$ cat config.mk
export PLATFORM = ihp-sg13g2
export DESIGN_NAME = ldpc_minsigner_serial
export DESIGN_NICKNAME = d
export VERILOG_FILES = /design/src/rtl/ldpc_pkg.sv /design/src/rtl/ldpc_min2_tracker.sv /design/src/rtl/ldpc_minsigner_serial.sv
export SDC_FILE = /design/constraint.sdc
export NUM_CORES = 1
export LEC_CHECK = 0
export BUFFER_PORTS_ARGS = -buffer_cell sg13g2_buf_2
export CAP_MARGIN = 20
export CELL_PAD_IN_SITES_DETAIL_PLACEMENT = 1
export CELL_PAD_IN_SITES_GLOBAL_PLACEMENT = 2
export CORE_MARGIN = 25
export CORE_UTILIZATION = 42
export DETAILED_ROUTE_END_ITERATION = 16
export GPL_TIMING_DRIVEN = 0
export PLACE_DENSITY = 0.95
export SYNTH_ARGS = -nofsm -noshare
export SYNTH_HDL_FRONTEND = slang
export SYNTH_SLANG_ARGS = --single-unit
$ cat constraint.sdc
create_clock -name i_clock -period 4.6 [get_ports i_clock]
set_clock_uncertainty 0.1 [all_clocks]
set_input_delay 0.23 -clock i_clock [delete_from_list [all_inputs] [get_ports i_clock]]
set_output_delay 0.23 -clock i_clock [all_outputs]
set_load 0.01 [all_outputs]
$ cat src/rtl/ldpc_pkg.sv
// Shared LLR types and helpers for the serial min-sum check-node unit.
// Helpers work on a 32-bit container so any WIDTH up to 31 bits can use them.
package ldpc_pkg;

   localparam int LLR_W = 8;

   typedef logic signed [LLR_W-1:0] llr_t;

   typedef enum logic [0:0] {
      ACCUM = 1'b0,
      EMIT  = 1'b1
   } cnu_state_e;

   // Saturating magnitude: the most negative code maps to 2^(w-1)-1.
   function automatic logic [31:0] llr_abs_sat(input logic signed [31:0] x, input int unsigned w);
      logic [31:0] maxmag;
      logic [31:0] mag;
      maxmag = (32'd1 << (w - 1)) - 32'd1;
      mag    = x[31] ? 32'(-x) : 32'(x);
      return (mag > maxmag) ? maxmag : mag;
   endfunction

   function automatic logic [31:0] llr_apply_sign(input logic [31:0] mag, input logic neg);
      return (neg && (mag != 32'd0)) ? (32'd0 - mag) : mag;
   endfunction

endpackage

$ cat src/rtl/ldpc_min2_tracker.sv
// Running first/second minimum, index of the first minimum and sign parity
// over a stream of magnitudes; cleared between rows.
module ldpc_min2_tracker
   import ldpc_pkg::*;
#(
   parameter int WIDTH   = 8,
   parameter int MAX_DEG = 8
) (
   input  logic                       i_clock,
   input  logic                       i_reset,
   input  logic                       i_clear,
   input  logic                       i_update,
   input  logic [WIDTH-2:0]           i_mag,
   input  logic                       i_sign,
   input  logic [$clog2(MAX_DEG)-1:0] i_idx,
   output logic [WIDTH-2:0]           o_min1,
   output logic [WIDTH-2:0]           o_min2,
   output logic [$clog2(MAX_DEG)-1:0] o_idx,
   output logic                       o_parity
);

   localparam logic [WIDTH-2:0] MAXMAG = '1;

   logic [WIDTH-2:0]           r_min1;
   logic [WIDTH-2:0]           r_min2;
   logic [$clog2(MAX_DEG)-1:0] r_idx;
   logic                       r_parity;

   // Strict compares keep the earliest index on ties; an equal later value lands in min2.
   always_ff @(posedge i_clock) begin
      if (i_reset || i_clear) begin
         r_min1   <= MAXMAG;
         r_min2   <= MAXMAG;
         r_idx    <= '0;
         r_parity <= 1'b0;
      end else if (i_update) begin
         r_parity <= r_parity ^ i_sign;
         if (i_mag < r_min1) begin
            r_min2 <= r_min1;
            r_min1 <= i_mag;
            r_idx  <= i_idx;
         end else if (i_mag < r_min2) begin
            r_min2 <= i_mag;
         end
      end
   end

   assign o_min1   = r_min1;
   assign o_min2   = r_min2;
   assign o_idx    = r_idx;
   assign o_parity = r_parity;

endmodule

$ cat src/rtl/ldpc_minsigner_serial.sv
// Streaming min-sum check-node unit: accumulates one row, then emits one extrinsic
// message per input position. Define LDPC_MINSIGNER_OFFSET_MIN_SUM_EN for offset min-sum.
module ldpc_minsigner_serial
   import ldpc_pkg::*;
#(
   parameter int WIDTH   = 8,
   parameter int MAX_DEG = 8,
   parameter int OFFSET  = 1
) (
   input  logic                             i_clock,
   input  logic                             i_reset,
   input  logic signed [WIDTH-1:0]          i_data,
   input  logic                             i_valid,
   input  logic                             i_last,
   output logic                             o_ready,
   output logic signed [WIDTH-1:0]          o_data,
   output logic                             o_valid,
   output logic                             o_last,
   input  logic                             i_ready,
   output logic [$clog2(MAX_DEG+1)-1:0]     o_degree
);

   localparam int CW = $clog2(MAX_DEG + 1);
   localparam int IW = $clog2(MAX_DEG);
   localparam int MW = WIDTH - 1;
   localparam logic [0:0] ST_ACCUM = 1'(ACCUM);
   localparam logic [0:0] ST_EMIT  = 1'(EMIT);

   logic [0:0]         r_state;
   logic [CW-1:0]      r_count;
   logic [CW-1:0]      r_degree;
   logic [IW-1:0]      r_emit_pos;
   logic [MAX_DEG-1:0] r_signs;

   logic               w_accept;
   logic               w_xfer;
   logic               w_row_end;
   logic               w_emit_last;
   logic [MW-1:0]      w_in_mag;
   logic [MW-1:0]      w_min1;
   logic [MW-1:0]      w_min2;
   logic [IW-1:0]      w_idx;
   logic               w_parity;
   logic [MW-1:0]      w_sel_mag;
   logic [MW-1:0]      w_out_mag;
   logic signed [WIDTH-1:0] w_emit_data;

   // Valid/ready: a beat moves on any rising edge where valid && ready; ready never
   // depends on valid, and o_data/o_last/o_degree are register-derived so they hold under stall.
   assign o_ready   = (r_state == ST_ACCUM);
   assign o_valid   = (r_state == ST_EMIT);
   assign w_accept  = i_valid && o_ready;
   assign w_xfer    = o_valid && i_ready;
   assign w_in_mag  = MW'(llr_abs_sat(32'(i_data), WIDTH));
   assign w_row_end = w_accept && (i_last || (r_count == CW'(MAX_DEG - 1)));

   ldpc_min2_tracker #(
      .WIDTH   (WIDTH),
      .MAX_DEG (MAX_DEG)
   ) u_tracker (
      .i_clock  (i_clock),
      .i_reset  (i_reset),
      .i_clear  (w_xfer && w_emit_last),
      .i_update (w_accept),
      .i_mag    (w_in_mag),
      .i_sign   (i_data[WIDTH-1]),
      .i_idx    (r_count[IW-1:0]),
      .o_min1   (w_min1),
      .o_min2   (w_min2),
      .o_idx    (w_idx),
      .o_parity (w_parity)
   );

   assign w_emit_last = (CW'(r_emit_pos) == (r_degree - CW'(1)));
   assign w_sel_mag   = (r_emit_pos == w_idx) ? w_min2 : w_min1;

`ifdef LDPC_MINSIGNER_OFFSET_MIN_SUM_EN
   assign w_out_mag = (w_sel_mag > MW'(OFFSET)) ? (w_sel_mag - MW'(OFFSET)) : '0;
`else
   assign w_out_mag = w_sel_mag;
`endif

   assign w_emit_data = WIDTH'(llr_apply_sign(32'(w_out_mag), w_parity ^ r_signs[r_emit_pos]));

   assign o_data   = o_valid ? w_emit_data : '0;
   assign o_last   = o_valid && w_emit_last;
   assign o_degree = o_valid ? r_degree : '0;

   always_ff @(posedge i_clock) begin
      if (i_reset) begin
         r_state    <= ST_ACCUM;
         r_count    <= '0;
         r_degree   <= '0;
         r_emit_pos <= '0;
         r_signs    <= '0;
      end else begin
         case (r_state)
            ST_ACCUM: begin
               if (w_accept) begin
                  r_signs[r_count[IW-1:0]] <= i_data[WIDTH-1];
                  r_count                  <= r_count + CW'(1);
                  if (w_row_end) begin
                     r_state    <= ST_EMIT;
                     r_degree   <= r_count + CW'(1);
                     r_emit_pos <= '0;
                  end
               end
            end
            default: begin
               if (w_xfer) begin
                  if (w_emit_last) begin
                     r_state    <= ST_ACCUM;
                     r_count    <= '0;
                     r_signs    <= '0;
                     r_emit_pos <= '0;
                  end else begin
                     r_emit_pos <= r_emit_pos + IW'(1);
                  end
               end
            end
         endcase
      end
   end

endmodule

==> results of run 1 <==
-- layout make-up --
type                    count  share of cell area
clock buffers               9              0.0199
plain buffers              39              0.0776
multi-input cells         320               0.500
tie cells                  38              0.0420
repair buffers             49              0.0608
flip-flops and latches     38               0.284
inverters                  17              0.0144
clock inverters             2             0.00166
-- metrics by stage --
stage	util	std cells	setup WS, ps	area (µm²)	power [mW]
finish	0.496	512	2040	6570	0.829
global route	0.496	512	1790	6570	0.869
CTS	0.496	512	2000	6570	0.831
global placement	0.472	476	2440	6240	0.664
floorplan	-	452	2670	6030	0.621
detailed placement	0.486	501	1850	6420	0.678
-- worst max-delay path by stage --
| stage | from | endpoint |
|---|---|---|
| 2_1_floorplan | i_data[2] | u_tracker.o_min2[4]$_SDFFE_PP1P_ |
| 3_3_place_gp | r_emit_pos[2]$_SDFFE_PP0P_ | o_data[1] |
| 3_5_place_dp | i_data[2] | u_tracker.o_min2[4]$_SDFFE_PP1P_ |
| 4_1_cts | r_emit_pos[1]$_SDFFE_PP0P_ | o_data[1] |
| 5_1_grt | r_emit_pos[1]$_SDFFE_PP0P_ | o_data[1] |
| 6_report | r_emit_pos[1]$_SDFFE_PP0P_ | o_data[1] |
-- routing by layer --
layer | wire length, µm | track usage | share of wire
Metal2 | 7330 | 0.170 | 0.53
Metal3 | 6150 | 0.111 | 0.44
Metal4 | 391 | 0.000956 | 0.028
Metal5 | 3 | 0 | 0.00022
-- logic make-up (layout without fill, tap and decap cells) --
group	Yosys count	in the layout
other cells	1	38
mux	21	21
xor+xnor	13	13
buf+inv	56	116
flops	38	38
simple gates	180	180
compound gates	106	106
-- worst max-delay path, delay by kind of cell, from the launching register on --
kind	cells	cell delay, ps
buf+inv	4	700
mux	1	240
flops	1	170
simple gates	5	760
xor+xnor	1	120
-- where the power goes --
group | switching (mW) | internal (mW) | total, mW
combinational | 0.114 | 0.0945 | 0.208
clock | 0.0804 | 0.0730 | 0.154
sequential | 0.00926 | 0.457 | 0.467
-- cells in the final DEF (no fill, tap or decap), drive strengths merged, types with 7 or more instances in the layout --
master / instances
or2: 9
and2: 17
a21o: 9
a22oi: 17
mux2: 19
buf: 96
nor2b: 17
nand2b: 9
nor4: 9
inv: 19
tiehi: 38
nor2: 53
o21ai: 42
nand3: 15
nand2: 22
a21oi: 32
dfrbpq: 38
nor3: 18
xor2: 7
-- state kept, by name (all words and copies together), names as in the netlist --
register / count
u_tracker.o_idx: 3
r_degree: 4
u_tracker.o_min2: 7
r_signs: 8
o_valid: 1
r_count: 4
r_emit_pos: 3
u_tracker.o_min1: 7
u_tracker.o_parity: 1
==> summary.txt, run 1 <==
Run status
  • Outcome: finished clean

Critical path
  • Reg2Reg Depth: 14
  • Crit path DAT: 2230 ps
  • Crit Path Max Fanout: 8
  • R2r endpoint: r_emit_pos[2]$_SDFFE_PP0P_
  • Critical path data required time: 4270 ps
  • CP max stage cell: nor3_1
  • Worst reg-to-reg setup slack: 2460 ps
  • CP Cell Sequence: buf_1 > xor2_1 > nor3_1 > buf_1 > buf_1 > mux2_1 > nor2b_1 > nor2_1 > and3_1 > nor3_1 > buf_2
  • RR Startpoint: r_count[0]$_SDFFE_PP0P_
  • Slowest stage delay, CP: 370 ps
  • Kind of critical path: reg -> out
  • Startpoint types: flip-flop
  • Cell mode on critical path: buf_1
  • Critical Path End Type: primary output

Synth
  • Avg Inst Size Synth: 13.9 µm²
  • Post-synth top cells: 52 x nor2_1, 42 x o21ai_1, 38 x dfrbpq_1
  • Ys flop type: dfrbpq_1
  • Synth top area cells: dfrbpq_1 32%, o21ai_1 6.6%, nor2_1 6.6%
  • Post-synth top area share: 0.323
  • Area leader, netlist: dfrbpq_1
  • Cell with the most instances after synthesis: nor2_1
  • Syn. warnings: 1
  • FF+latch count, synth: 38
  • Simple-gate portion of the synthesized area: 0.277
  • Proportion of synthesized area in mux cells: 0.0741
  • Post-synthesis cell type count: 41
  • Post-Syn Instances: 415
  • Xor-xnor portion of the synthesized cell area: 0.0328
  • Post-synthesis cell area: 0.00576 mm²
  • Main combinational cell family by area after synthesis: simple AND/OR/NAND/NOR gates
  • Register area share after synthesis: 0.323
  • Compound-Gate Fraction of Synth Area: 0.187

Routing
  • DR WL/cell: 27.1 µm
  • Final routed DRC violation total: 0
  • Via density: 6.08
  • Post-route ant nets: 0
  • Routed via count: 3112
  • Final WL: 13.9 mm
  • Pre-Repair DR Iteration Count: 4
  • Starting DRT DRC Count: 159

Timing
  • Tmin final: 2560 ps
  • Slew at the pin closest to its max-slew limit: 413 ps
  • Max Slew Vio Count: 0
  • Final Cycle Share: 0.556
  • Final setup viols: 0
  • Worst rel slew slack: 0.835
  • Unrepaired setup endpoints after global routing: no
  • Hold slack: 108 ps
  • Pins over their fanout limit: 0
  • Final hold vios: 0
  • Setup tns final: 0 ps
  • Max Fclk: 391 MHz

Hold path
  • Worst Hold Path EP: u_tracker.o_idx[0]$_SDFFE_PP0P_
  • Worst Hold Class: in -> reg
  • Hold Startpoint: i_reset
  • Hold path cells: 3

CTS
  • Clock tree from TritonCTS: built
  • Hold_buf cts: 0
  • H-tree depth: 3
  • Post-CTS Setup Repair Bufs: 0
  • CTS resizes: 0
  • Root Buffer: buf_4
  • CTS sink cnt: 38
  • Worst-case clock buffer depth: 2
  • Worst-Skew Late Latency: 230 ps
  • Cts bufs inserted: 9
  • Worst-path clk slew: 40 ps

Die
  • I/O pins: 28
  • Die width: 167 µm
  • # Taps: 0
  • Starting Density: 0.435
  • Core Area: 0.0132 mm²
  • Rows: 30
  • Die outline area: 0.0279 mm²
  • Die height: 167 µm

Power and ir drop
  • LEAKAGE: 391 nW
  • Pwr dens: 126 mW/mm²
  • Worst vdd ir: 0.997 mV

Place
  • Port Buf Inserts: 24
  • GPL Wtd Cong: 0.480
  • Placed wire-length estimate: 11.1 mm

Global routing
  • Tot GR Track Use: 0.0689
  • Antenna violations before repair: 0
  • First-pass GRT wire length: 22.5 mm
  • Vias in the first global route: 3363
  • Largest net degree at the start of global routing: 9
  • GRT overflow: 0

Final layout
  • Share of post-route cells with drive strength above 1: 0.131
  • Nets: 525
  • Multi-input gate area: 0.00328 mm²
  • Antenna diode count: 0
  • Synth-to-Final Area Change: 14.1%
  • Sequential cell area: 0.00186 mm²
  • Fillers: 987

Job
  • Max-cap violations: 0
No activity file was read; power rests on OpenSTA's default activity.
==> inputs of run 2 (changes only) <==
--- a/config.mk
+++ b/config.mk
@@ -10,10 +10,10 @@
 export CELL_PAD_IN_SITES_DETAIL_PLACEMENT = 1
 export CELL_PAD_IN_SITES_GLOBAL_PLACEMENT = 2
 export CORE_MARGIN = 25
-export CORE_UTILIZATION = 42
+export CORE_UTILIZATION = 39
 export DETAILED_ROUTE_END_ITERATION = 16
 export GPL_TIMING_DRIVEN = 0
-export PLACE_DENSITY = 0.95
+export PLACE_DENSITY = 0.9
 export SYNTH_ARGS = -nofsm -noshare
 export SYNTH_HDL_FRONTEND = slang
 export SYNTH_SLANG_ARGS = --single-unit
==> constraint.sdc (replaced) <==
create_clock -name i_clock -period 2.4 [get_ports i_clock]
set_clock_uncertainty 0.1 [all_clocks]
set_input_delay 0.12 -clock i_clock [delete_from_list [all_inputs] [get_ports i_clock]]
set_output_delay 0.12 -clock i_clock [all_outputs]
set_load 0.01 [all_outputs]
==> run 2 against run 1 <==
Combinational power grew 91%. Die area grew 5.4%. Sequential power grew 92%. Non-clock buffer count grew 5. Clock power grew 92%. Critical path depth grew 5. Critical path type is now in -> reg. Largest cell class unchanged.
==> summary.txt, run 2 (synthesis gave the netlist of run 1 again) <==
Run status
  • Outcome: finished clean

Die
  • Die width: 172 µm
  • Starting Density: 0.406
  • Core Area: 0.0142 mm²
  • Rows: 31
  • I/O pins: 28
  • Die height: 172 µm
  • Die outline area: 0.0294 mm²
  • # Taps: 0

Power and ir drop
  • Pwr dens: 240 mW/mm²
  • Worst vdd ir: 2.55 mV
  • LEAKAGE: 450 nW

Final layout
  • Most common cell after layout, fill and taps aside: nor2_1
  • Multi-input gate area: 0.00329 mm²
  • Synth-to-Final Area Change: 15.0%
  • Antenna diode count: 0
  • Layout Cells excl Fill: 517
  • Reg with most FFs: r_signs
  • Most frequent cells in the layout: 52 x nor2_1, 47 x buf_1, 42 x o21ai_1
  • Sequential cell area: 0.00186 mm²
  • Share of post-route cells with drive strength above 1: 0.135
  • Number of flip-flops in the largest register: 8
  • Nets: 530
  • Fillers: 1056

Place
  • Pre-CTS setup slack: -213 ps
  • Placed wire-length estimate: 10.4 mm
  • Placed Cells: 501
  • Port Buf Inserts: 24
  • GPL Wtd Cong: 0.495

Timing
  • Max Fclk: 456 MHz
  • Worst rel slew slack: 0.874
  • Max Slew Vio Count: 0
  • Unrepaired setup endpoints after global routing: no
  • Slew at the pin closest to its max-slew limit: 317 ps
  • Final Cycle Share: 0.915
  • PnR worst setup slack: 205 ps
  • Final setup viols: 0
  • Tmin final: 2190 ps
  • Pins over their fanout limit: 0
  • Final hold vios: 0

Global routing
  • GRT overflow: 0
  • Largest net degree at the start of global routing: 9
  • First-pass GRT wire length: 21.3 mm
  • Tot GR Track Use: 0.0629
  • Antenna violations before repair: 0
  • Vias in the first global route: 3344

Routing
  • Via density: 5.95
  • Final WL: 13.0 mm
  • Final routed DRC violation total: 0
  • Routed via count: 3076
  • Post-route ant nets: 0
  • Pre-Repair DR Iteration Count: 4
  • Starting DRT DRC Count: 142
  • DR WL/cell: 25.2 µm

Critical path
  • Kind of critical path: in -> reg
  • CP max stage cell: a221oi_1
  • Startpoint types: primary input
  • Critical path data required time: 2410 ps
  • CP Cell Sequence: buf_16 > buf_1 > nor4_2 > buf_8 > buf_2 > nand2_2 > a22oi_1 > a22oi_1 > a221oi_1 > or2_1 > buf_8 > buf_16 > buf_2 > mux2_1 > nor3_1 > o21ai_1
  • Slowest stage delay, CP: 240 ps
  • Crit Path Max Fanout: 8
  • Critical Path End Type: flip-flop
  • Crit path DAT: 2210 ps

CTS
  • Worst-Skew Late Latency: 240 ps
  • Root Buffer: buf_4
  • Worst-path clk slew: 50 ps
  • H-tree depth: 3
  • CTS sink cnt: 38
  • Cts bufs inserted: 9
  • Worst-case clock buffer depth: 2
  • Clock tree from TritonCTS: built

Job
  • Max-cap violations: 0

Hold path
  • Worst Hold Class: in -> reg
==> run 2: cell count changes in the layout (fill, tap and decap cells not counted), sizes merged <==
cell / previous run / this run
dlygate4sd3: 0 / 1
buf: 96 / 100
==> run 2: layout make-up <==
| type | count | share of cell area |
|---|---|---|
| multi-input cells | 320 | 0.497 |
| flip-flops and latches | 38 | 0.281 |
| plain buffers | 38 | 0.0759 |
| repair buffers | 55 | 0.0688 |
| tie cells | 38 | 0.0416 |
| clock buffers | 9 | 0.0197 |
| inverters | 17 | 0.0142 |
| clock inverters | 2 | 0.00164 |
==> run 2: layer usage <==
metal,up-vias,share of wire,GRT usage,wire length (µm)
Metal2,1428,0.53,0.152,6930
Metal4,0,0.0054,0,71
Metal3,18,0.46,0.104,6030
Metal1,1630,-,-,-
Metal5,-,0,0,0
==> run 2: path summary, 6_finish.rpt <==
kind	from	slack, ps	endpoint	cells after the start
min	i_ready	50	o_valid$_SDFF_PP0_	3
min reg2reg	r_signs[5]$_SDFFE_PP0P_	210	r_signs[5]$_SDFFE_PP0P_	2
max	i_data[2]	210	u_tracker.o_min2[5]$_SDFFE_PP1P_	16
max reg2reg	r_count[0]$_SDFFE_PP0P_	280	r_emit_pos[2]$_SDFFE_PP0P_	14
==> run 2: power by group <==
part / switching [mW] / internal (mW) / total (mW)
Clock: 0.155 / 0.140 / 0.296
Sequential: 0.0182 / 0.877 / 0.895
Combinational: 0.212 / 0.185 / 0.397
==> run 2: worst max-delay path, delay by kind of cell <==
| kind | cells | cell delay (ps) |
|---|---|---|
| muxes | 1 | 180 |
| AOI/OAI and AO/OA | 4 | 660 |
| buffers and inverters | 7 | 740 |
| and+or+nand+nor | 4 | 520 |
==> run 2: what timing repair did <==
action,4_1_cts,5_1_grt
pin swaps,0,4
hold endpoints to repair,1,0
endpoints found under the setup margin,1,12
setup buffers,0,5
gates resized for setup,1,2
hold buffers,1,0
==> run 2: per-stage QoR <==
stage | area [µm²] | power [mW] | util | hold slack [ps] | TNS, ps
3_3_place_gp | 6240 | 1.27 | 0.440 | 195 | 0
2_1_floorplan | 6030 | 1.19 | - | 152 | 0
6_report | 6620 | 1.59 | 0.467 | 46.0 | 0
5_1_grt | 6620 | 1.67 | 0.467 | 20.3 | 0
3_5_place_dp | 6420 | 1.29 | 0.453 | 201 | -765
4_1_cts | 6590 | 1.59 | 0.465 | 31.3 | 0
==> inputs of run 3 (changes only) <==
--- a/config.mk
+++ b/config.mk
@@ -13,7 +13,8 @@
 export CORE_UTILIZATION = 39
 export DETAILED_ROUTE_END_ITERATION = 16
 export GPL_TIMING_DRIVEN = 0
-export PLACE_DENSITY = 0.9
+export PLACE_DENSITY = 0.91
 export SYNTH_ARGS = -nofsm -noshare
 export SYNTH_HDL_FRONTEND = slang
+export SYNTH_HIERARCHICAL = 1
 export SYNTH_SLANG_ARGS = --single-unit
==> run 3 against run 2 <==
Worst hold slack got worse by 22 ps. Synthesized cell count shrank 5.3%. Power down 4.8%. Synthesized area decreased by 5.3%. Non-clock buffer count is 27 lower. Design area shrank 4.8%. Clock power barely moved. Sequential power down 0.6%. Flip-flop and latch count stayed put. Die area fell by 3.8%. Highest routed layer unchanged.
==> summary.txt, run 3 <==
Synth
  • Register area share after synthesis: 0.341
  • Synth top area cells: dfrbpq_1 34%, a21oi_1 6.0%, mux2_1 6.0%
  • Area leader, netlist: dfrbpq_1
  • Post-synthesis cell area: 0.00545 mm²
  • Avg Inst Size Synth: 13.9 µm²
  • Post-synth top cells: 38 x dfrbpq_1, 36 x a21oi_1, 33 x nand2_1
  • Compound-Gate Fraction of Synth Area: 0.162
  • FF+latch count, synth: 38
  • Cell with the most instances after synthesis: dfrbpq_1
  • Proportion of synthesized area in mux cells: 0.0925
  • Ys flop type: dfrbpq_1
  • Syn. warnings: 4
  • Xor-xnor portion of the synthesized cell area: 0.0346
  • Post-synthesis cell type count: 41
  • Main combinational cell family by area after synthesis: simple AND/OR/NAND/NOR gates
  • Simple-gate portion of the synthesized area: 0.299
  • Post-synth top area share: 0.341
  • Post-Syn Instances: 393

Place
  • GPL Wtd Cong: 0.486
  • Port Buf Inserts: 27
  • DP Area: 0.00608 mm²
  • Placed wire-length estimate: 10.1 mm
  • Pre-CTS setup slack: -409 ps

Timing
  • Final Cycle Share: 0.912
  • PnR worst setup slack: 210 ps
  • Tmin final: 2190 ps
  • Slew at the pin closest to its max-slew limit: 355 ps
  • Pins over their fanout limit: 0
  • Worst rel slew slack: 0.858
  • Final setup viols: 0
  • Max Slew Vio Count: 0
  • Final hold vios: 0
  • Max Fclk: 457 MHz

CTS
  • Clock tree from TritonCTS: built
  • Root Buffer: buf_4
  • Worst-case clock buffer depth: 2
  • Hold_buf cts: 0
  • CTS sink cnt: 38
  • Cts bufs inserted: 9
  • Worst-Skew Late Latency: 230 ps
  • Worst-path clk slew: 40 ps
  • H-tree depth: 3

Global routing
  • Vias in the first global route: 3144
  • First-pass GRT wire length: 20.3 mm
  • GRT overflow: 0
  • Tot GR Track Use: 0.0619
  • Largest net degree at the start of global routing: 9
  • Antenna violations before repair: 0

Critical path
  • Largest delay share family, worst path: simple AND/OR/NAND/NOR gates
  • CP max stage cell: nor4_2
  • Critical Path End Type: flip-flop
  • Startpoint types: primary input
  • Critical path data required time: 2420 ps
  • CP Cell Sequence: buf_2 > or2_1 > nor3_1 > nand2b_1 > nor4_2 > nand2b_2 > nor2b_2 > nor3_1 > nor4_2 > nor3_2 > o21ai_1 > buf_8 > buf_2 > mux2_1 > and2_1
  • Crit path buf inv count: 3
  • Crit path DAT: 2210 ps
  • Crit Path Max Fanout: 8
  • Slowest stage delay, CP: 240 ps
  • Kind of critical path: in -> reg

Final layout
  • Fin area: 0.00631 mm²
  • Synth-to-Final Area Change: 15.7%
  • Share of post-route cells with drive strength above 1: 0.147
  • Reg with most FFs: r_signs
  • Antenna diode count: 0
  • Most frequent cells in the layout: 38 x dfrbpq_1, 38 x tiehi, 35 x a21oi_1
  • Number of flip-flops in the largest register: 8
  • Nets: 504
  • Core Util, Final: 0.473

Die
  • Die height: 168 µm
  • Core Area: 0.0133 mm²
  • Die width: 168 µm
  • Starting Density: 0.409
  • Die outline area: 0.0283 mm²
  • # Taps: 0
  • I/O pins: 28
  • Rows: 30

Routing
  • DR WL/cell: 26.0 µm
  • Starting DRT DRC Count: 155
  • Final WL: 12.7 mm
  • Post-route ant nets: 0
  • Final routed DRC violation total: 0
  • Via density: 5.89
  • Routed via count: 2894
  • Pre-Repair DR Iteration Count: 4

Hold path
  • Worst Hold Class: in -> reg

Job
  • Max-cap violations: 0

Power and ir drop
  • Pwr dens: 240 mW/mm²
  • Worst vdd ir: 2.37 mV
  • LEAKAGE: 417 nW

Run status
  • Outcome: finished clean
run 3: changes by cell type after synthesis, moves of 7 or more:
cell,delta
inv_1,+12
nand2b_1,+18
a21oi_1,+7
o21ai_1,-11
nand2_1,+13
buf_1,-13
nor2_1,-24
run 3: stage by stage:
step	total power, mW	hold WS, ps	TNS (ps)	cells
6_report	1.51	24.0	0	491
4_1_cts	1.52	16.2	0	485
3_3_place_gp	1.20	179	-881	456
2_1_floorplan	1.12	140	0	429
3_5_place_dp	1.22	186	-2920	473
5_1_grt	1.59	9.23	-8.04	491
run 3: logic make-up after synthesis:
family                 count (synthesis)
other                                  2
multiplexers                          26
buffers and inverters                 45
flip-flops                            38
AO/OA/AOI/OAI                         89
AND/OR/NAND/NOR                      180
XOR/XNOR                              13
run 3: power breakdown:
| group | total, mW | switching, mW | internal [mW] |
|---|---|---|---|
| Combinational | 0.322 | 0.180 | 0.142 |
| Clock | 0.299 | 0.158 | 0.140 |
| Sequential | 0.890 | 0.0244 | 0.866 |
run 3: layout make-up:
type	count	area, µm²
clock inverter	2	10.9
fill	988	7030
inverter	30	171
sequential	38	1860
buffer	15	200
clock buffer	9	131
tie	38	276
timing repair buffer	51	425
multi-input combinational	308	3230
run 3: metal layers:
metal   wire, µm  share of wire  up-vias  global-route usage
Metal1         -              -     1549                   -
Metal3      5850           0.46       35               0.101
Metal2      6680           0.52     1310               0.152
Metal4       221          0.017        0            0.000948
Metal5         0              0        -                   0
run 3: worst min-delay path, cell delays in order:
cell and delay [ps]:
buf_2 70, nor4_1 50, a21oi_1 50
run 3: repair_timing:
action,CTS,global route
setup buffers,1,6
gates resized for setup,1,5
setup endpoints to repair,6,11
pin swaps,1,3
run 3: path summary, 6_finish.rpt:
| path | start | endpoint | slack (ps) | depth (start not counted) |
|---|---|---|---|---|
| worst max-delay path | i_data[1] | u_tracker/o_idx[1]$_SDFFE_PP0P_ | 210 | 15 |
| worst min-delay path | i_reset | u_tracker/o_min2[6]$_SDFFE_PP1P_ | 20 | 3 |
| worst max register to register | r_emit_pos[0]$_SDFFE_PP0P_ | u_tracker/o_idx[1]$_SDFFE_PP0P_ | 220 | 13 |
| worst min register to register | r_signs[0]$_SDFFE_PP0P_ | r_signs[0]$_SDFFE_PP0P_ | 200 | 2 |
